This run uses the ASAP7 PDK with modified .lib files. The gates' delay, capacitance and power values were changed, so the results differ from those of the original ASAP7. The other PDK files (.lef, .gds, wire RC) are unchanged.

<file path="config.mk">
export PLATFORM = asap7
export DESIGN_NAME = syscall_unit
export DESIGN_NICKNAME = d
export VERILOG_FILES = /design/src/rtl/syscall_pkg.sv /design/src/rtl/syscall_fifo.sv /design/src/rtl/syscall_unit.sv
export SDC_FILE = /design/constraint.sdc
export NUM_CORES = 1
export LEC_CHECK = 0
export BC_NLDM_LIB_FILES = /design/modified/asap7sc7p5t_AO_RVT_FF_nldm_211120.lib /design/modified/asap7sc7p5t_INVBUF_RVT_FF_nldm_220122.lib /design/modified/asap7sc7p5t_OA_RVT_FF_nldm_211120.lib /design/modified/asap7sc7p5t_SIMPLE_RVT_FF_nldm_211120.lib /design/modified/asap7sc7p5t_SEQ_RVT_FF_nldm_220123.lib
export BUFFER_PORTS_ARGS = -buffer_cell BUFx2_ASAP7_75t_R
export CELL_PAD_IN_SITES_DETAIL_PLACEMENT = 1
export CELL_PAD_IN_SITES_GLOBAL_PLACEMENT = 2
export CORE_AREA = 1 1 19.2 19.4
export CORNER = BC
export DETAILED_ROUTE_END_ITERATION = 12
export DIE_AREA = 0 0 20.2 20.4
export PLACE_DENSITY_LB_ADDON = 0.1
export SLEW_MARGIN = 20
export SYNTH_ARGS = -nofsm -noshare
export SYNTH_HDL_FRONTEND = slang
export SYNTH_HIERARCHICAL = 1
export SYNTH_MINIMUM_KEEP_SIZE = 0
export SYNTH_SLANG_ARGS = --single-unit
</file>
<file path="constraint.sdc">
# times in ps, capacitances in fF
create_clock -name clk -period 810 [get_ports clk]
set_input_delay 81 -clock clk [delete_from_list [all_inputs] [get_ports clk]]
set_output_delay 81 -clock clk [all_outputs]
set_load 1 [all_outputs]
</file>
<file path="src/rtl/syscall_pkg.sv">
// rtl/syscall_pkg.sv - service codes and FSM state type for the syscall unit
package syscall_pkg;

  localparam int unsigned SYS_PRINT_INT  = 1;
  localparam int unsigned SYS_PRINT_CHAR = 11;
  localparam int unsigned SYS_EXIT       = 10;
  localparam int unsigned SYS_EXIT2      = 17;

  typedef enum logic [1:0] {
    IDLE   = 2'd0,
    DRAIN  = 2'd1,
    HALTED = 2'd2
  } syscallState_e;

endpackage

</file>
<file path="src/rtl/syscall_fifo.sv">
// rtl/syscall_fifo.sv - valid/ready print queue, wrap-bit pointers, head read combinationally
module syscall_fifo #(
  parameter int WIDTH = 33,
  parameter int DEPTH = 4
) (
  input  logic             clk,
  input  logic             rst_n,
  input  logic             inValid,
  output logic             inReady,
  input  logic [WIDTH-1:0] inData,
  output logic             outValid,
  input  logic             outReady,
  output logic [WIDTH-1:0] outData
);

  localparam int AW = $clog2(DEPTH);

  logic [WIDTH-1:0] mem [DEPTH];
  logic [AW:0]      wrPtr;
  logic [AW:0]      rdPtr;
  logic             full;
  logic             empty;
  logic             push;
  logic             pop;

  // Same index with differing wrap bits means the writer lapped the reader.
  assign full     = (wrPtr[AW] != rdPtr[AW]) && (wrPtr[AW-1:0] == rdPtr[AW-1:0]);
  assign empty    = (wrPtr == rdPtr);
  assign inReady  = !full;
  assign outValid = !empty;
  assign outData  = mem[rdPtr[AW-1:0]];
  assign push     = inValid && inReady;
  assign pop      = outValid && outReady;

  always_ff @(posedge clk or negedge rst_n) begin
    if (!rst_n) begin
      wrPtr <= '0;
      rdPtr <= '0;
    end else begin
      if (push) wrPtr <= wrPtr + 1'b1;
      if (pop)  rdPtr <= rdPtr + 1'b1;
    end
  end

  always_ff @(posedge clk) begin
    if (push) mem[wrPtr[AW-1:0]] <= inData;
  end

endmodule

</file>
<file path="src/rtl/syscall_unit.sv">
// rtl/syscall_unit.sv - syscall decode, print queue and exit/halt FSM
// Optional simulation trace of prints, unknown codes and halt: SYSCALL_TRACE_EN
module syscall_unit
  import syscall_pkg::*;
#(
  parameter int XLEN       = 32,
  parameter int FIFO_DEPTH = 4
) (
  input  logic            clk,
  input  logic            rst_n,
  input  logic            req_valid,
  input  logic [XLEN-1:0] req_v0,
  input  logic [XLEN-1:0] req_a0,
  output logic            req_ready,
  output logic            out_valid,
  output logic            out_is_char,
  output logic [XLEN-1:0] out_data,
  input  logic            out_ready,
  output logic            halt,
  output logic [XLEN-1:0] exit_code,
  output logic            bad_code,
  output logic [15:0]     call_count
);

  syscallState_e state;
  syscallState_e stateNext;

  logic            isPrintInt;
  logic            isPrintChar;
  logic            isPrint;
  logic            isExit;
  logic            isUnknown;
  logic            accept;
  logic            fifoInReady;
  logic            fifoOutValid;
  logic [XLEN:0]   fifoInData;
  logic [XLEN:0]   fifoOutData;
  logic [XLEN-1:0] printPayload;

  assign isPrintInt  = (req_v0 == XLEN'(SYS_PRINT_INT));
  assign isPrintChar = (req_v0 == XLEN'(SYS_PRINT_CHAR));
  assign isPrint     = isPrintInt || isPrintChar;
  assign isExit      = (req_v0 == XLEN'(SYS_EXIT)) || (req_v0 == XLEN'(SYS_EXIT2));
  assign isUnknown   = !isPrint && !isExit;

  assign printPayload = isPrintChar ? {{(XLEN-8){1'b0}}, req_a0[7:0]} : req_a0;
  assign fifoInData   = {isPrintChar, printPayload};
  assign accept       = req_valid && req_ready;

  always_comb begin
    stateNext = state;
    req_ready = 1'b0;
    case (state)
      IDLE: begin
        // Readiness only looks at the current fill level, so a same-cycle pop never frees a slot.
        req_ready = isPrint ? fifoInReady : 1'b1;
        if (req_valid && req_ready && isExit) stateNext = DRAIN;
      end
      DRAIN: begin
        if (!fifoOutValid) stateNext = HALTED;
      end
      HALTED: begin
        stateNext = HALTED;
      end
      default: begin
        stateNext = IDLE;
      end
    endcase
  end

  always_ff @(posedge clk or negedge rst_n) begin
    if (!rst_n) begin
      state      <= IDLE;
      exit_code  <= '0;
      bad_code   <= 1'b0;
      call_count <= '0;
    end else begin
      state <= stateNext;
      if (accept) begin
        if (call_count != 16'hFFFF) call_count <= call_count + 16'd1;
        if (isUnknown) bad_code <= 1'b1;
        if (isExit) exit_code <= (req_v0 == XLEN'(SYS_EXIT)) ? '0 : req_a0;
      end
    end
  end

  assign out_valid   = fifoOutValid && (state != HALTED);
  assign out_is_char = fifoOutData[XLEN];
  assign out_data    = fifoOutData[XLEN-1:0];
  assign halt        = (state == HALTED);

  syscall_fifo #(
    .WIDTH(XLEN + 1),
    .DEPTH(FIFO_DEPTH)
  ) u_fifo (
    .clk      (clk),
    .rst_n    (rst_n),
    .inValid  (accept && isPrint),
    .inReady  (fifoInReady),
    .inData   (fifoInData),
    .outValid (fifoOutValid),
    .outReady (out_ready && out_valid),
    .outData  (fifoOutData)
  );

`ifdef SYSCALL_TRACE_EN
  always @(posedge clk) begin
    if (rst_n) begin
      if (out_valid && out_ready) begin
        if (out_is_char) $display("syscall: print char '%c'", out_data[7:0]);
        else             $display("syscall: print int %0d", $signed(out_data));
      end
      if (accept && isUnknown) $display("syscall: warning, unknown service code v0=%0d", req_v0);
      if (state == DRAIN && stateNext == HALTED) $display("syscall: halted, exit_code=%0d", exit_code);
    end
  end
`endif

endmodule

</file>
<file path="asap7_excerpts/config.mk">
# Some lines of asap7/config.mk
# A value set with ?= is a default, which the design's own settings replace.
export DONT_USE_CELLS          = *x1p*_ASAP7* *xp*_ASAP7*
export DONT_USE_CELLS          += SDF* ICG*
export MIN_ROUTING_LAYER       ?= M2
export MIN_CLK_ROUTING_LAYER   ?= M4
export MAX_ROUTING_LAYER       ?= M7
</file>
<file path="asap7_excerpts/tech.lef">
# Some lines of asap7/lef/asap7_tech_1x_201209.lef
LAYER M1
  TYPE ROUTING ;
  DIRECTION VERTICAL ;
  PITCH 0.036 ;
  WIDTH 0.018 ;
END M1
LAYER M2
  TYPE ROUTING ;
  DIRECTION HORIZONTAL ;
  WIDTH 0.018 ;
  PITCH 0.045 0.036 ;
END M2
LAYER M3
  TYPE ROUTING ;
  DIRECTION VERTICAL ;
  PITCH 0.036 ;
  WIDTH 0.018 ;
END M3
LAYER M4
  TYPE ROUTING ;
  DIRECTION HORIZONTAL ;
  PITCH 0.048 ;
  WIDTH 0.024 ;
END M4
LAYER M5
  TYPE ROUTING ;
  DIRECTION VERTICAL ;
  PITCH 0.048 ;
  WIDTH 0.024 ;
END M5
LAYER M6
  TYPE ROUTING ;
  DIRECTION HORIZONTAL ;
  PITCH 0.064 ;
  WIDTH 0.032 ;
END M6
LAYER M7
  TYPE ROUTING ;
  DIRECTION VERTICAL ;
  PITCH 0.064 ;
  WIDTH 0.032 ;
  TYPE ROUTING ;
  DIRECTION VERTICAL ;
END M7
# Some lines of asap7/lef/asap7sc7p5t_28_R_1x_220121a.lef
SITE asap7sc7p5t
  CLASS CORE ;
  SIZE 0.054 BY 0.270 ;
END asap7sc7p5t
</file>
<file path="asap7_excerpts/setRC.tcl">
# Some lines of asap7/setRC.tcl
# Resistance in kohm and capacitance in fF, per um of wire. Final timing uses extracted values instead.
set_layer_rc -layer M2 -resistance 4.62311E-02 -capacitance 1.84542E-01
set_layer_rc -layer M3 -resistance 3.63251E-02 -capacitance 1.53955E-01
set_layer_rc -layer M4 -resistance 2.03083E-02 -capacitance 1.89434E-01
set_layer_rc -layer M5 -resistance 1.93005E-02 -capacitance 1.71593E-01
set_layer_rc -layer M6 -resistance 1.18619E-02 -capacitance 1.76146E-01
set_layer_rc -layer M7 -resistance 1.25311E-02 -capacitance 1.47030E-01
set_wire_rc -signal -resistance 3.23151E-02 -capacitance 1.73323E-01
set_wire_rc -clock -resistance 5.13971E-02 -capacitance 1.44549E-01
</file>
<file path="asap7_excerpts/modified/cells.lib">
/* modified .lib (not the original values) */
/* Excerpt of the modified library that the flow read. Cells: for some kinds of gate, the type with
   the most total area after synthesis (run 1). It also covers part of the worst setup path after
   layout (run 1). Delay tables are given for some arcs of that path, cut to the rows and columns
   near its slews and loads. Of an arc's conditions, only those that set its delay on the path are
   kept. Further tables are examples, with their first few index points only. All files have the
   units and conditions of the first. Other cells, attributes and tables are omitted. */
/* /design/modified/asap7sc7p5t_AO_RVT_FF_nldm_211120.lib (modified) */
library (asap7sc7p5t_AO_RVT_FF_nldm_211120) {
  delay_model : table_lookup;
  capacitive_load_unit (1,ff);
  leakage_power_unit : "1pW";
  time_unit : "1ps";
  voltage_unit : "1V";
  input_threshold_pct_fall : 50;
  input_threshold_pct_rise : 50;
  nom_voltage : 0.77;
  output_threshold_pct_fall : 50;
  output_threshold_pct_rise : 50;
  slew_lower_threshold_pct_fall : 10;
  slew_lower_threshold_pct_rise : 10;
  slew_upper_threshold_pct_fall : 90;
  slew_upper_threshold_pct_rise : 90;
  lu_table_template (delay_template_7x7_x1) {
    variable_1 : input_net_transition;
    variable_2 : total_output_net_capacitance;
  }
  power_lut_template (power_template_7x7_x1) {
    variable_1 : input_transition_time;
    variable_2 : total_output_net_capacitance;
  }
  cell (AO21x1_ASAP7_75t_R) {
    area : 0.08748;
    leakage_power () {
      value : 80.3748;
    }
    pin (Y) {
      direction : output;
      function : "(A1 * A2) + (B)";
      max_capacitance : 46.08;
      timing () {
        related_pin : "A1";
        timing_sense : positive_unate;
        timing_type : combinational;
        cell_rise (delay_template_7x7_x1) {
          index_1 ("5, 10");
          index_2 ("0.72, 1.44");
          values ( \
            "10.7058, 12.6808", \
            "11.4681, 13.4463" \
          );
        }
      }
      internal_power () {
        related_pin : "B";
        when : "(!A1 * !A2)";
        rise_power (power_template_7x7_x1) {
          index_1 ("5, 10");
          index_2 ("0.72, 1.44");
          values ( \
            "0.122072, 0.127815", \
            "0.11621, 0.120936" \
          );
        }
      }
    }
    pin (A1) {
      direction : input;
      capacitance : 0.74401;
    }
    pin (A2) {
      direction : input;
      capacitance : 0.761008;
    }
    pin (B) {
      direction : input;
      capacitance : 0.761356;
    }
  }
}
/* /design/modified/asap7sc7p5t_INVBUF_RVT_FF_nldm_220122.lib (modified) */
library (asap7sc7p5t_INVBUF_RVT_FF_nldm_211120) {
  lu_table_template (delay_template_7x7_x1) {
    variable_1 : input_net_transition;
    variable_2 : total_output_net_capacitance;
  }
  cell (BUFx2_ASAP7_75t_R) {
    area : 0.0729;
    leakage_power () {
      value : 68.7131;
    }
    pin (Y) {
      direction : output;
      function : "A";
      max_capacitance : 92.16;
      timing () {
        related_pin : "A";
        timing_sense : positive_unate;
        timing_type : combinational;
        cell_fall (delay_template_7x7_x1) {
          index_1 ("5, 10, 20");
          index_2 ("1.44, 2.88");
          values ( \
            "15.0025, 17.4782", \
            "16.837, 19.3145", \
            "20.3376, 22.8249" \
          );
        }
      }
    }
    pin (A) {
      direction : input;
      capacitance : 0.727073;
    }
  }
  cell (INVx1_ASAP7_75t_R) {
    area : 0.04374;
    leakage_power () {
      value : 21.2005;
    }
    pin (Y) {
      direction : output;
      function : "!A";
      max_capacitance : 46.08;
      timing () {
        related_pin : "A";
        timing_sense : negative_unate;
        timing_type : combinational;
        cell_rise (delay_template_7x7_x1) {
          index_1 ("5, 10, 20");
          index_2 ("0.72, 1.44");
          values ( \
            "7.10432, 9.80565", \
            "9.12604, 12.1059", \
            "11.9871, 15.9453" \
          );
        }
      }
    }
    pin (A) {
      direction : input;
      capacitance : 0.772599;
    }
  }
}
/* /design/modified/asap7sc7p5t_OA_RVT_FF_nldm_211120.lib (modified) */
library (asap7sc7p5t_OA_RVT_FF_nldm_211120) {
  lu_table_template (delay_template_7x7_x1) {
    variable_1 : input_net_transition;
    variable_2 : total_output_net_capacitance;
  }
  cell (OA21x2_ASAP7_75t_R) {
    area : 0.10206;
    leakage_power () {
      value : 100.634;
    }
    pin (Y) {
      direction : output;
      function : "(A1 * B) + (A2 * B)";
      max_capacitance : 92.16;
      timing () {
        related_pin : "A1";
        timing_sense : positive_unate;
        timing_type : combinational;
        cell_rise (delay_template_7x7_x1) {
          index_1 ("5, 10, 20");
          index_2 ("1.44, 2.88, 5.76");
          values ( \
            "13.8865, 16.1333, 19.9819", \
            "15.184, 17.4314, 21.277", \
            "17.6718, 19.896, 23.7338" \
          );
        }
      }
    }
    pin (A1) {
      direction : input;
      capacitance : 0.599806;
    }
    pin (A2) {
      direction : input;
      capacitance : 0.629035;
    }
    pin (B) {
      direction : input;
      capacitance : 0.617231;
    }
  }
}
/* /design/modified/asap7sc7p5t_SIMPLE_RVT_FF_nldm_211120.lib (modified) */
library (asap7sc7p5t_SIMPLE_RVT_FF_nldm_250407) {
  lu_table_template (delay_template_7x7) {
    variable_1 : input_net_transition;
    variable_2 : total_output_net_capacitance;
  }
  power_lut_template (power_template_7x7) {
    variable_1 : input_transition_time;
    variable_2 : total_output_net_capacitance;
  }
  cell (AND3x1_ASAP7_75t_R) {
    area : 0.08748;
    cell_leakage_power : 53.5203;
    leakage_power () {
      value : 53.5203;
    }
    pin (Y) {
      direction : output;
      function : "(A * B * C)";
      max_capacitance : 46.08;
      timing () {
        related_pin : "C";
        timing_sense : positive_unate;
        timing_type : combinational;
        cell_fall (delay_template_7x7) {
          index_1 ("20, 40, 80");
          index_2 ("0.72, 1.44");
          values ( \
            "22.5242, 25.3206", \
            "28.2128, 31.1105", \
            "35.9946, 39.0725" \
          );
        }
      }
      internal_power () {
        related_pin : "C";
        rise_power (power_template_7x7) {
          index_1 ("5, 10");
          index_2 ("0.72, 1.44, 2.88");
          values ( \
            "0.322291, 0.331044, 0.341605", \
            "0.312788, 0.321446, 0.33204" \
          );
        }
      }
    }
    pin (A) {
      direction : input;
      capacitance : 0.659855;
    }
    pin (B) {
      direction : input;
      capacitance : 0.618571;
    }
    pin (C) {
      direction : input;
      capacitance : 0.651871;
    }
  }
  cell (NAND2x1_ASAP7_75t_R) {
    area : 0.08748;
    cell_leakage_power : 65.7205;
    leakage_power () {
      value : 65.7205;
    }
    pin (Y) {
      direction : output;
      function : "(!A) + (!B)";
      max_capacitance : 46.08;
      timing () {
        related_pin : "A";
        timing_sense : negative_unate;
        timing_type : combinational;
        cell_rise (delay_template_7x7) {
          index_1 ("5, 10, 20");
          index_2 ("0.72, 1.44, 2.88");
          values ( \
            "7.44474, 9.36691, 13.1033", \
            "9.01822, 10.9519, 14.7137", \
            "11.8025, 14.1033, 18.0134" \
          );
        }
      }
    }
    pin (A) {
      direction : input;
      capacitance : 0.981872;
    }
    pin (B) {
      direction : input;
      capacitance : 0.9833;
    }
  }
  cell (NOR2x1_ASAP7_75t_R) {
    area : 0.08748;
    cell_leakage_power : 44.9554;
    leakage_power () {
      value : 44.9554;
    }
    pin (Y) {
      direction : output;
      function : "(!A * !B)";
      max_capacitance : 46.08;
      timing () {
        related_pin : "A";
        timing_sense : negative_unate;
        timing_type : combinational;
        cell_rise (delay_template_7x7) {
          index_1 ("5, 10");
          index_2 ("0.72, 1.44, 2.88");
          values ( \
            "6.93307, 8.86336, 12.6387", \
            "8.1784, 10.1703, 13.9646" \
          );
        }
      }
    }
    pin (A) {
      direction : input;
      capacitance : 1.06765;
    }
    pin (B) {
      direction : input;
      capacitance : 1.08211;
    }
  }
  cell (OR3x2_ASAP7_75t_R) {
    area : 0.10206;
    pin (Y) {
      direction : output;
      function : "(A) + (B) + (C)";
      max_capacitance : 92.16;
      timing () {
        related_pin : "C";
        timing_sense : positive_unate;
        timing_type : combinational;
        cell_fall (delay_template_7x7) {
          index_1 ("20, 40");
          index_2 ("23.04, 46.08");
          values ( \
            "54.5043, 80.5011", \
            "57.5028, 83.497" \
          );
        }
      }
    }
    pin (A) {
      direction : input;
      capacitance : 0.798577;
    }
    pin (B) {
      direction : input;
      capacitance : 0.748023;
    }
    pin (C) {
      direction : input;
      capacitance : 0.784958;
    }
  }
  cell (OR4x1_ASAP7_75t_R) {
    area : 0.10206;
    cell_leakage_power : 69.6559;
    leakage_power () {
      value : 69.6559;
    }
    pin (Y) {
      direction : output;
      function : "(A) + (B) + (C) + (D)";
      max_capacitance : 46.08;
    }
    pin (A) {
      direction : input;
      capacitance : 0.801455;
    }
    pin (B) {
      direction : input;
      capacitance : 0.748647;
    }
    pin (C) {
      direction : input;
      capacitance : 0.747047;
    }
    pin (D) {
      direction : input;
      capacitance : 0.76914;
    }
  }
  cell (TIEHIx1_ASAP7_75t_R) {
    area : 0.04374;
    cell_leakage_power : 0.977276;
    leakage_power () {
      value : 0.977276;
    }
    pin (H) {
      direction : output;
      function : "1";
    }
  }
  cell (XNOR2x2_ASAP7_75t_R) {
    area : 0.16038;
    cell_leakage_power : 155.909;
    leakage_power () {
      value : 155.909;
    }
    pin (Y) {
      direction : output;
      function : "(A * B) + (!A * !B)";
      max_capacitance : 92.16;
    }
    pin (A) {
      direction : input;
      capacitance : 1.09306;
    }
    pin (B) {
      direction : input;
      capacitance : 1.02448;
    }
  }
  cell (XOR2x1_ASAP7_75t_R) {
    area : 0.17496;
    pin (Y) {
      direction : output;
      function : "(A * !B) + (!A * B)";
      max_capacitance : 46.08;
      timing () {
        related_pin : "B";
        timing_sense : positive_unate;
        timing_type : combinational;
        when : "!A";
        cell_fall (delay_template_7x7) {
          index_1 ("40, 80");
          index_2 ("2.88, 5.76");
          values ( \
            "29.2062, 33.3574", \
            "36.2953, 40.5312" \
          );
        }
      }
    }
    pin (A) {
      direction : input;
      capacitance : 1.71745;
    }
    pin (B) {
      direction : input;
      capacitance : 1.71389;
    }
  }
}
/* /design/modified/asap7sc7p5t_SEQ_RVT_FF_nldm_220123.lib (modified) */
library (asap7sc7p5t_SEQ_RVT_FF_nldm_220123) {
  lu_table_template (delay_template_7x7) {
    variable_1 : input_net_transition;
    variable_2 : total_output_net_capacitance;
  }
  power_lut_template (passive_power_template_7x1) {
    variable_1 : input_transition_time;
  }
  cell (DFFASRHQNx1_ASAP7_75t_R) {
    area : 0.37908;
    pin (QN) {
      direction : output;
      function : "IQN";
      max_capacitance : 46.08;
      timing () {
        related_pin : "CLK";
        timing_sense : non_unate;
        timing_type : rising_edge;
        cell_fall (delay_template_7x7) {
          index_1 ("10, 20, 40");
          index_2 ("2.88, 5.76, 11.52");
          values ( \
            "59.4022, 71.2476, 90.3559", \
            "62.8519, 74.6979, 93.8029", \
            "67.9411, 79.7967, 98.9134" \
          );
        }
      }
    }
    pin (CLK) {
      direction : input;
      capacitance : 0.49812;
    }
    pin (D) {
      direction : input;
      capacitance : 0.617195;
    }
    pin (RESETN) {
      direction : input;
      capacitance : 0.79488;
    }
    pin (SETN) {
      direction : input;
      capacitance : 1.15282;
    }
    ff (IQN,IQNN) {
      clear : "!SETN";
      clocked_on : "CLK";
      next_state : "!D";
      preset : "!RESETN";
    }
  }
  cell (DFFHQNx1_ASAP7_75t_R) {
    area : 0.2916;
    leakage_power () {
      value : 164.261;
    }
    pin (QN) {
      direction : output;
      function : "IQN";
      max_capacitance : 46.08;
    }
    pin (CLK) {
      direction : input;
      capacitance : 0.51679;
      internal_power () {
        when : "(!D * !QN)";
        fall_power (passive_power_template_7x1) {
          index_1 ("5, 10, 20");
          values ( \
            "0.576651, 0.571996, 0.567854" \
          );
        }
      }
    }
    pin (D) {
      direction : input;
      capacitance : 0.615136;
    }
    ff (IQN,IQNN) {
      clocked_on : "CLK";
      next_state : "!D";
    }
  }
}
</file>
The following results are with the modified .lib, not the original.
## Cells and area after synthesis (run 1), for the excerpt's cell types

Cells by type:

| cell | number | area (µm²) |
|---|---|---|
| DFFHQNx1 | 132 | 38.491 |
| DFFASRHQNx1 | 57 | 21.608 |
| AO21x1 | 134 | 11.722 |
| AND3x1 | 119 | 10.410 |
| NAND2x1 | 107 | 9.360 |
| INVx1 | 163 | 7.130 |
| OA21x2 | 66 | 6.736 |
| BUFx2 | 46 | 3.353 |
| XNOR2x2 | 14 | 2.245 |
| OR4x1 | 9 | 0.919 |
| NOR2x1 | 7 | 0.612 |
| XOR2x1 | 2 | 0.350 |
| OR3x2 | 2 | 0.204 |
| TIEHIx1 | 2 | 0.087 |
| other types (27) | 167 | 20.674 |
| total | 1027 | 133.903 |

## Cell delays on the worst setup path of the routed design (run 1)

Loads are pin plus wire capacitance. Wire resistance can move a delay away from a plain table lookup.

- Path kind: register to output
- Clock arrival at the launching flip-flop: 77.9 ps

Arc by arc:

| cell | timing arc | transitions | wire delay to the input (ps) | slew at the input (ps) | fanout | load capacitance (fF) | arc delay (ps) | output arrival (ps) |
|---|---|---|---|---|---|---|---|---|
| DFFASRHQNx1 | CLK->QN | rise->fall | 0.0 | 16.2 | 7 | 8.21 | 80.8 | 158.7 |
| XOR2x1 | B->Y | fall->fall | 1.0 | 67.5 | 3 | 3.11 | 34.3 | 194.0 |
| OR3x2 | C->Y | fall->fall | 0.5 | 32.2 | 36 | 33.10 | 62.8 | 257.2 |
| OR5x1 | C->Y | fall->fall | 2.4 | 93.7 | 1 | 1.21 | 42.5 | 302.1 |
| OR4x2 | D->Y | fall->fall | 0.2 | 14.7 | 17 | 14.78 | 50.2 | 352.5 |
| AND3x1 | C->Y | fall->fall | 2.0 | 48.1 | 1 | 0.76 | 29.9 | 384.4 |
| BUFx2 | A->Y | fall->fall | 0.0 | 10.3 | 1 | 1.35 | 16.7 | 401.2 |

- Arrival time: 401.4 ps
- Required time: 729.0 ps
- Path slack: 327.6 ps

The following results are with the modified .lib, not the original.
==> impl_metrics.json, run 1 <==
{
  "hold_viol": 0,
  "yosys.area_share.simple_pct": 21.2,
  "area_growth_pct": 12.8,
  "syn_area_um2": 134,
  "grt_pass1_wl_mm": 4.56,
  "tritoncts": "done",
  "p_leak_nw": 91.3,
  "maxCapViolCount": 0,
  "slew_headroom_pct": 27.2,
  "clock_sinks": 189,
  "ctsHoldBuffers": 0,
  "cp-start-kind": "register",
  "cpMaxStageDelayCell": "DFFASRHQNx1",
  "grt_max_degree": 136,
  "gp_congestion": 0.543,
  "max_freq_mhz": 2070,
  "htree_levels": 4,
  "hold_end": "exit_code[30]",
  "reg2reg_slack_ps": 352,
  "cp.arrival_ps": 401,
  "cts_setup_buffers": 0,
  "drv_slew": 0,
  "r2r-start": "u_fifo/wrPtr[0]",
  "clock_skew_ps": 5.24,
  "core_um2": 328,
  "wl_per_cell_um": 2.19,
  "start_util_pct": 40.8,
  "grt_use_total_pct": 8.72,
  "crit_chain": "XOR2x1, OR3x2, OR5x1, OR4x2, AND3x1, BUFx2",
  "io_buffers": 152,
  "die-area_um2": 412,
  "synth_comb_area_leader": "simple AND/OR/NAND/NOR gates",
  "ys.flop_type": "DFFHQNx1",
  "synth_commonest_cells": "INVx1 (163), AO21x1 (134), DFFHQNx1 (132)",
  "cp-end-kind": "output port",
  "status": "finished, final reports clean",
  "peakVddDrop_mv": 1.85,
  "ys_seq_elements": 189,
  "top_usage_layer": "M2",
  "io_pins": 153,
  "hold_path.class": "in2reg",
  "grt.m2_usage_pct": 20.5,
  "drive_above_1_share_pct": 31.3,
  "drt-initial-drc-count": 161,
  "ant_nets": 0,
  "cts_resized": 0,
  "dpl_cell_area_um2": 146,
  "async_flop_share_pct": 30.2,
  "yosys-top-cells-area": "DFFHQNx1 (29%), DFFASRHQNx1 (16%), AO21x1 (8.8%), AND3x1 (7.8%), NAND2x1 (7.0%)",
  "ys_warn_count": 33,
  "finalSetupViolCount": 0,
  "final_area_um2": 151,
  "fin_tns_setup_ps": 0,
  "clock_latency_ps": 79,
  "synth.avg_cell_area_um2": 0.130,
  "antenna_cells": 0,
  "synth_cells": 1027,
  "crit_type": "reg2out",
  "rsz0062_at_grt": "no",
  "hold_depth": 2,
  "power.density_nw_per_um2": 5790,
  "drcViolationCount": 0,
  "yosys.area.top_type": "DFFHQNx1",
  "path_max_fanout": 36,
  "tightest_slew_ps": 233,
  "drtPass1Iterations": 4,
  "synth_compound_area_share_pct": 20.9,
  "finalNetCount": 1255,
  "synth_fa_ha_area_share_pct": 0,
  "m4_usage_pct": 3.08,
  "fin_util_pct": 46.0,
  "rr_worst_depth": 6,
  "numCtsBuffers": 17,
  "synth_cell_types": 41,
  "required_ps": 729,
  "fin_crit_ps": 482,
  "via_per_inst": 6.90,
  "rows": 67,
  "r2r-end": "u_fifo/mem[2][5]",
  "yosysMostFrequentCell": "INVx1",
  "vias": 9205,
  "die_width_um": 20.2,
  "synth_seq_area_share_pct": 44.9,
  "gr-total-overflow": 0,
  "routed_wl_mm": 2.93,
  "grt_pass1_vias": 8902,
  "slowest_delay_ps": 81,
  "synth_top_area_share_pct": 28.7,
  "critical_path.top_delay_family": "simple AND/OR/NAND/NOR gates",
  "critPathBufInv": 1,
  "hold_start": "req_a0[30]",
  "die_h_um": 20.4,
  "grt_use_m3_pct": 17.1,
  "clockBufferDepth": 2,
  "clk_pin_slew_ps": 17,
  "hpwlAfterDp_mm": 1.80,
  "fillerInstances": 2170,
  "root_buffer": "BUFx4",
  "min_period_over_period_pct": 59.6,
  "synth_xor_area_share_pct": 3.09
}
[sequential cells by signal (all words and copies together) (netlist names)]
name,flops
u_fifo/mem,132
exit_code,32
call_count,16
u_fifo/rdPtr,3
u_fifo/wrPtr,3
state,2
bad_code,1
[worst reg2reg max path: stages, from the launching register on]
cell and delay (ps):
DFFASRHQNx1 81, XOR2x1 35, OR3x2 63, AND4x2 47
OA31x2 76, NAND2x2 117, AO21x1 27
[worst max path at each step]
stage | start | to | slack (ps) | cells after the start
floorplan | u_fifo/wrPtr[1] | req_ready | 454 | 7
global placement | u_fifo/wrPtr[0] | u_fifo/mem[2][0] | 363 | 6
detailed placement | u_fifo/wrPtr[0] | u_fifo/mem[2][4] | 360 | 6
CTS | u_fifo/wrPtr[0] | req_ready | 322 | 6
global route | u_fifo/wrPtr[0] | req_ready | 312 | 6
finish | u_fifo/wrPtr[0] | req_ready | 328 | 6
[cells in the final DEF, fill, tap and decap left out, drive strengths merged, types with 4 or more instances in the layout]
cell / synthesis / routed
OA211: 33 / 33
AO22: 32 / 32
DFFHQN: 132 / 132
DFFASRHQN: 57 / 57
XNOR2: 21 / 21
XOR2: 4 / 4
BUF: 69 / 176
AND4: 10 / 10
AND3: 119 / 119
AO21: 134 / 134
TIEHI: 2 / 57
INV: 163 / 174
NAND2: 110 / 110
NOR2: 7 / 7
OA21: 66 / 66
AND2: 29 / 29
OR3: 7 / 7
OR4: 11 / 11
NAND3: 5 / 5
OR5: 4 / 4
[routing by layer]
layer  wire length (um)  up-vias
M2                 1300     5147
M7                    0        -
M6                    0        0
M4                  196       90
M1                    -     3639
M5                   73        0
M3                 1360      329
[through the flow]
step,total power [W],setup slack [ps],std cells,hold slack (ps)
global placement,0.000613,363,1302,49.5
floorplan,0.000527,454,1082,48.0
finish,0.000875,328,1334,8.60
global route,0.000910,312,1334,2.79
detailed placement,0.000614,360,1302,49.5
CTS,0.000884,322,1334,5.28
[power by group]
| part | total [W] | leakage [nW] | internal (W) | switching (W) |
|---|---|---|---|---|
| clock network | 0.000274 | 3.93 | 0.000122 | 0.000152 |
| logic | 0.000341 | 58.2 | 0.000156 | 0.000186 |
| registers | 0.000260 | 29.1 | 0.000255 | 0.00000522 |
| total | 0.000875 | 91.3 | 0.000532 | 0.000343 |
[area by class of cell]
cell class / instances / area [um2] / area share, %
tie cells: 57 / 2.49 / 1.65
clock inverters: 11 / 1.01 / 0.666
inverters: 163 / 7.14 / 4.73
clock buffers: 21 / 4.51 / 2.98
repair buffers: 155 / 11.4 / 7.55
well taps: 134 / 3.91 / 2.59
flip-flops and latches: 189 / 60.1 / 39.8
multi-input cells: 604 / 60.5 / 40.1
[logic make-up after synthesis]
group,Yosys count
AO/OA/AOI/OAI,272
XOR/XNOR,25
buffers and inverters,232
flip-flops,189
other,2
AND/OR/NAND/NOR,307
(Power assumes the default switching activity.)
==> run 2: changes to the inputs <==
Settings changed: ABC_AREA set to 1, CORE_AREA 1 1 19.2 19.4 to 1 1 21.3 21.5, DIE_AREA 0 0 20.2 20.4 to 0 0 22.3 22.5.
Clock period 810 ps to 470 ps, I/O delays scaled along.
The following results are with the modified .lib, not the original.
==> impl_metrics.json, run 2 <==
{
  "tritoncts": "done",
  "ant_nets": 0,
  "grt_pass1_wl_mm": 5.57,
  "ys_warn_count": 33,
  "htree_levels": 4,
  "clock_sinks": 189,
  "rsz0062_at_grt": "no",
  "core_um2": 410,
  "mostFrequentLayoutCell": "OAI21x1",
  "cts_setup_buffers": 0,
  "path_depth": 4,
  "synth_commonest_cells": "OAI21x1 (335), INVx1 (254), DFFHQNx1 (132)",
  "hold_viol": 0,
  "syn_area_um2": 154,
  "rr_worst_depth": 8,
  "peakVddDrop_mv": 2.47,
  "status": "finished, final reports clean",
  "drtPass1Iterations": 4,
  "numCtsBuffers": 17,
  "drcViolationCount": 0,
  "async_flop_share_pct": 30.2,
  "largest_reg_flops": 132,
  "critPathBufInv": 2,
  "maxCapViolCount": 0,
  "crit_chain": "BUFx6f, AND2x2, AO221x1, BUFx2",
  "ys_seq_elements": 189,
  "synth_cells": 1199,
  "root_buffer": "BUFx4",
  "routed_wl_mm": 3.59,
  "clockBufferDepth": 2,
  "vias": 10600,
  "grt_max_degree": 85,
  "max_freq_mhz": 2540,
  "hpwlAfterDp_mm": 2.50,
  "io_pins": 153,
  "slew_headroom_pct": 24.4,
  "p_leak_nw": 98.3,
  "hold_depth": 5,
  "synth_cell_types": 36,
  "finalSetupViolCount": 0,
  "critical_path.top_delay_family": "simple AND/OR/NAND/NOR gates",
  "area_growth_pct": 14.7,
  "cp-start-kind": "register",
  "die-area_um2": 502,
  "yosysMostFrequentCell": "OAI21x1",
  "cpMaxStageDelayCell": "AND2x2",
  "gr-total-overflow": 0,
  "tightest_slew_ps": 242,
  "ctsHoldBuffers": 68,
  "clock_skew_ps": 5.31,
  "hold_start": "req_a0[12]",
  "yosys.area.top_type": "OAI21x1",
  "rows": 75,
  "drt-initial-drc-count": 135,
  "start_util_pct": 37.5,
  "grt_pass1_vias": 10200,
  "cp.arrival_ps": 346,
  "clk_pin_slew_ps": 17,
  "synth_seq_area_share_pct": 39.1,
  "yosys-top-cells-area": "OAI21x1 (25%), DFFHQNx1 (25%), DFFASRHQNx1 (14%), INVx1 (7.2%), NAND2x1 (4.9%)",
  "r2r-start": "u_fifo/wrPtr[0]",
  "via_per_inst": 6.60,
  "drv_slew": 0,
  "r2r-end": "u_fifo/mem[2][25]",
  "fin_tns_setup_ps": 0,
  "path_max_fanout": 70,
  "power.density_nw_per_um2": 5170,
  "grt_use_total_pct": 8.89,
  "slowest_delay_ps": 92,
  "synth_top_area_share_pct": 25.4,
  "required_ps": 423,
  "wl_per_cell_um": 2.24,
  "dpl_cell_area_um2": 167,
  "final_cell_mix": "OAI21x1 (335), INVx1 (251), BUFx2 (221)",
  "cts_resized": 0,
  "io_buffers": 152,
  "synth.avg_cell_area_um2": 0.128,
  "hold_end": "exit_code[12]",
  "clock_latency_ps": 80,
  "min_period_over_period_pct": 83.7,
  "final_area_um2": 177,
  "drive_above_1_share_pct": 24.4,
  "die_width_um": 22.3,
  "reg2reg_slack_ps": 140,
  "antenna_cells": 0,
  "fin_crit_ps": 393,
  "crit_type": "reg2out",
  "fillerInstances": 2692,
  "die_h_um": 22.5,
  "finalNetCount": 1504,
  "gp_congestion": 0.537,
  "ys.flop_type": "DFFHQNx1",
  "hold_path.class": "in2reg",
  "cp-end-kind": "output port"
}
-- run 2: cell types whose count changed after synthesis, moves of 64 or more --
cell | previous run | this run
AND3x1 | 119 | 3
AO21x1 | 134 | 39
INVx1 | 163 | 254
NOR2x1 | 7 | 87
OA21x2 | 66 | 2
OAI21x1 | 2 | 335
-- run 2: power breakdown --
| part | internal (W) | total (W) | switching, W |
|---|---|---|---|
| Clock | 0.000195 | 0.000438 | 0.000243 |
| Combinational | 0.0000204 | 0.0000606 | 0.0000401 |
| Sequential | 0.000414 | 0.000414 | 0 |
| Total | 0.000629 | 0.000912 | 0.000283 |
-- run 2: cell type report --
cell class | instances | area, um2 | area share [%]
Inverter | 258 | 11.5 | 6.54
Timing Repair Buffer | 237 | 18.2 | 10.3
Multi-Input combinational cell | 676 | 74.8 | 42.4
Clock inverter | 9 | 0.612 | 0.347
Tap cell | 150 | 4.37 | 2.48
Sequential cell | 189 | 60.1 | 34.0
Clock buffer | 23 | 4.37 | 2.48
Tie cell | 57 | 2.49 | 1.41
-- run 2: worst register-to-register path, stage by stage, from the launching register on --
cell and delay [ps]:
DFFASRHQNx1 82, XNOR2x1 35, NAND3x2 29, OAI21x1 12, NOR2x1 26, OAI21x1 24
BUFx24 32, OAI21x1 75, OAI21x1 10
-- run 2: cells by family (layout without fill, tap and decap cells) --
| family | Yosys count | in the layout | share of synthesized area (%) |
|---|---|---|---|
| compound gates | 411 | 411 | 31.0 |
| xor+xnor | 17 | 17 | 1.79 |
| buf+inv | 332 | 527 | 12.3 |
| flops | 189 | 189 | 39.1 |
| other cells | 2 | 57 | 0.0568 |
| simple gates | 248 | 248 | 15.8 |
-- run 2: metal layers --
layer  vias to the layer above  global-route usage, %  routed length, um
M7                           -                      0                  0
M5                           0                   2.16                 81
M3                         361                   16.8               1640
M4                          82                   3.04                247
M2                        5927                   21.7               1620
M1                        4184                      -                  -
M6                           0                      0                  0
-- run 2: worst max path at each step --
stage,to,from,slack (ps)
finish,out_data[23],u_fifo/rdPtr[0],77
global route,out_data[5],u_fifo/rdPtr[0],59
CTS,out_data[5],u_fifo/rdPtr[0],67
detailed placement,out_data[23],u_fifo/rdPtr[0],154
global placement,out_data[24],u_fifo/rdPtr[0],158
floorplan,u_fifo/mem[1][0],u_fifo/wrPtr[1],163
-- run 2: stage by stage --
stage          setup slack, ps  hold slack, ps  utilization, %  std cells  power (W)
3_5_place_dp               154            49.9            40.6       1499   0.000479
2_1_floorplan              163            26.2               -       1254   0.000456
5_1_grt                   58.9            1.83            43.0       1599   0.000944
3_3_place_gp               158            49.2            40.6       1499   0.000479
4_1_cts                   67.2            3.46            43.0       1599   0.000923
6_report                  76.7            7.29            43.0       1599   0.000912
==> run 3: changes to the inputs <==
Clock period 470 ps to 375 ps, I/O delays scaled along.
The following results are with the modified .lib, not the original.
==> impl_metrics.json, run 3 (synthesized netlist as in run 2, its figures left out) <==
{
  "status": "finished, final reports clean",
  "antenna_cells": 0,
  "rsz0062_at_grt": "no",
  "start_util_pct": 37.5,
  "mostFrequentLayoutCell": "OAI21x1",
  "fin_crit_ps": 360,
  "hpwlAfterDp_mm": 2.51,
  "drv_slew": 0,
  "maxCapViolCount": 0,
  "finalNetCount": 1547,
  "routed_wl_mm": 3.70,
  "internal_power_w": 0.000791,
  "tritoncts": "done",
  "finalSetupViolCount": 0,
  "required_ps": 338,
  "cp-start-kind": "register",
  "io_pins": 153,
  "grt_pass1_wl_mm": 5.72,
  "crit_chain": "BUFx3, NOR2x2, BUFx6f, AND2x2, AO221x1, BUFx2",
  "io_buffers": 152,
  "worst_slack_ps": 15.1,
  "die-area_um2": 502,
  "switchingPower_w": 0.000384,
  "pre_cts_slack_ps": 57.4,
  "area_growth_pct": 17.1,
  "drcViolationCount": 0,
  "instances_no_fill": 1642,
  "pwr-share-clk_pct": 48.9,
  "core_um2": 410,
  "clk_pin_slew_ps": 16,
  "fillerInstances": 2753,
  "clock_latency_ps": 82,
  "critical_path.top_delay_family": "buffers and inverters",
  "p_leak_nw": 100,
  "grt_use_total_pct": 9.08,
  "hold_path.class": "in2reg",
  "wl_per_cell_um": 2.25,
  "dp.cells": 1506,
  "power_frac_comb_pct": 7.0,
  "final_area_um2": 180,
  "cpMaxStageDelayCell": "DFFASRHQNx1",
  "final_cell_mix": "OAI21x1 (335), BUFx2 (256), INVx1 (251)",
  "path_max_fanout": 24,
  "die_h_um": 22.5,
  "peakVddDrop_mv": 3.29,
  "netSwitchingFraction_pct": 32.7,
  "critPathBufInv": 3,
  "gp_congestion": 0.537,
  "min_period_over_period_pct": 96.0,
  "hold_viol": 0,
  "gr-total-overflow": 0,
  "largest_reg_flops": 132,
  "vias": 10800,
  "ant_nets": 0,
  "drive_above_1_share_pct": 26.7,
  "slowest_delay_ps": 64,
  "max_freq_mhz": 2780,
  "tightest_slew_ps": 204,
  "htree_levels": 4,
  "clock_skew_ps": 6.02,
  "power.density_nw_per_um2": 6520,
  "root_buffer": "BUFx4",
  "crit_type": "reg2out",
  "fin_tns_setup_ps": 0,
  "grt_max_degree": 46,
  "rows": 75,
  "die_width_um": 22.3,
  "numCtsBuffers": 17,
  "via_per_inst": 6.60,
  "drtPass1Iterations": 3,
  "slew_headroom_pct": 36.3,
  "grt_pass1_vias": 10500,
  "cp.arrival_ps": 322,
  "cp-end-kind": "output port",
  "clock_sinks": 189,
  "clockBufferDepth": 2,
  "seq_power_share_pct": 44.1,
  "dpl_cell_area_um2": 167,
  "drt-initial-drc-count": 143
}
==> run 3: per-stage QoR <==
stage          total power, W  utilization, %  hold slack (ps)
2_1_floorplan        0.000572               -             16.7
3_3_place_gp         0.000600            40.8             49.4
3_5_place_dp         0.000600            40.8             49.9
4_1_cts               0.00119            43.8            0.309
5_1_grt               0.00121            43.9             1.24
6_report              0.00118            43.9             4.42
==> run 3: routing by layer <==
metal / track usage, % / share of wire (%) / wire length, um
M7: 0 / 0 / 0
M6: 0 / 0 / 0
M5: 2.21 / 2.3 / 84
M4: 3.19 / 7.5 / 276
M3: 17.6 / 47 / 1720
M2: 21.4 / 44 / 1610
==> run 3: path summary, 6_finish.rpt <==
check | slack [ps] | endpoint | cells after the start | start
worst max-delay path | 15 | out_data[22] | 6 | u_fifo/rdPtr[1]
worst min-delay path | 4 | exit_code[2] | 5 | req_a0[2]
worst max register to register | 45 | u_fifo/mem[2][22] | 8 | u_fifo/wrPtr[0]
worst min register to register | 50 | u_fifo/mem[3][1] | 3 | u_fifo/mem[3][1]
max in group asynchronous | 288 | exit_code[24] | 4 | rst_n
min in group asynchronous | 7 | exit_code[31] | 3 | rst_n
==> run 3: cell type report <==
| cell class | count | area [um2] | area share [%] |
|---|---|---|---|
| clock buffers | 20 | 4.13 | 2.29 |
| clock inverters | 12 | 1.25 | 0.696 |
| inverters | 258 | 11.5 | 6.41 |
| multi-input cells | 676 | 74.9 | 41.6 |
| flip-flops and latches | 189 | 60.1 | 33.4 |
| well taps | 150 | 4.37 | 2.43 |
| tie cells | 57 | 2.49 | 1.38 |
| repair buffers | 280 | 21.4 | 11.9 |
==> run 3: timing repair <==
action,in CTS,in global routing
hold buffers,97,7
setup endpoints to repair,33,0
gates resized for setup,2,0
hold endpoints to repair,121,5
setup buffers,0,0
==> run 3: power by group through the flow <==
stage / clock, W / combinational (W) / sequential (W)
after floorplan: 0 / 0.0000350 / 0.000537
after global placement: 0 / 0.0000626 / 0.000537
after detailed placement: 0 / 0.0000629 / 0.000537
after CTS: 0.000587 / 0.0000814 / 0.000519
after global routing: 0.000609 / 0.0000877 / 0.000518
final: 0.000575 / 0.0000821 / 0.000518
==> run 3: worst min-delay path, cell delays in order <==
cell and delay [ps]:
BUFx2 12, BUFx2 16, BUFx2 19, NAND2x1 11
OAI21x1 6
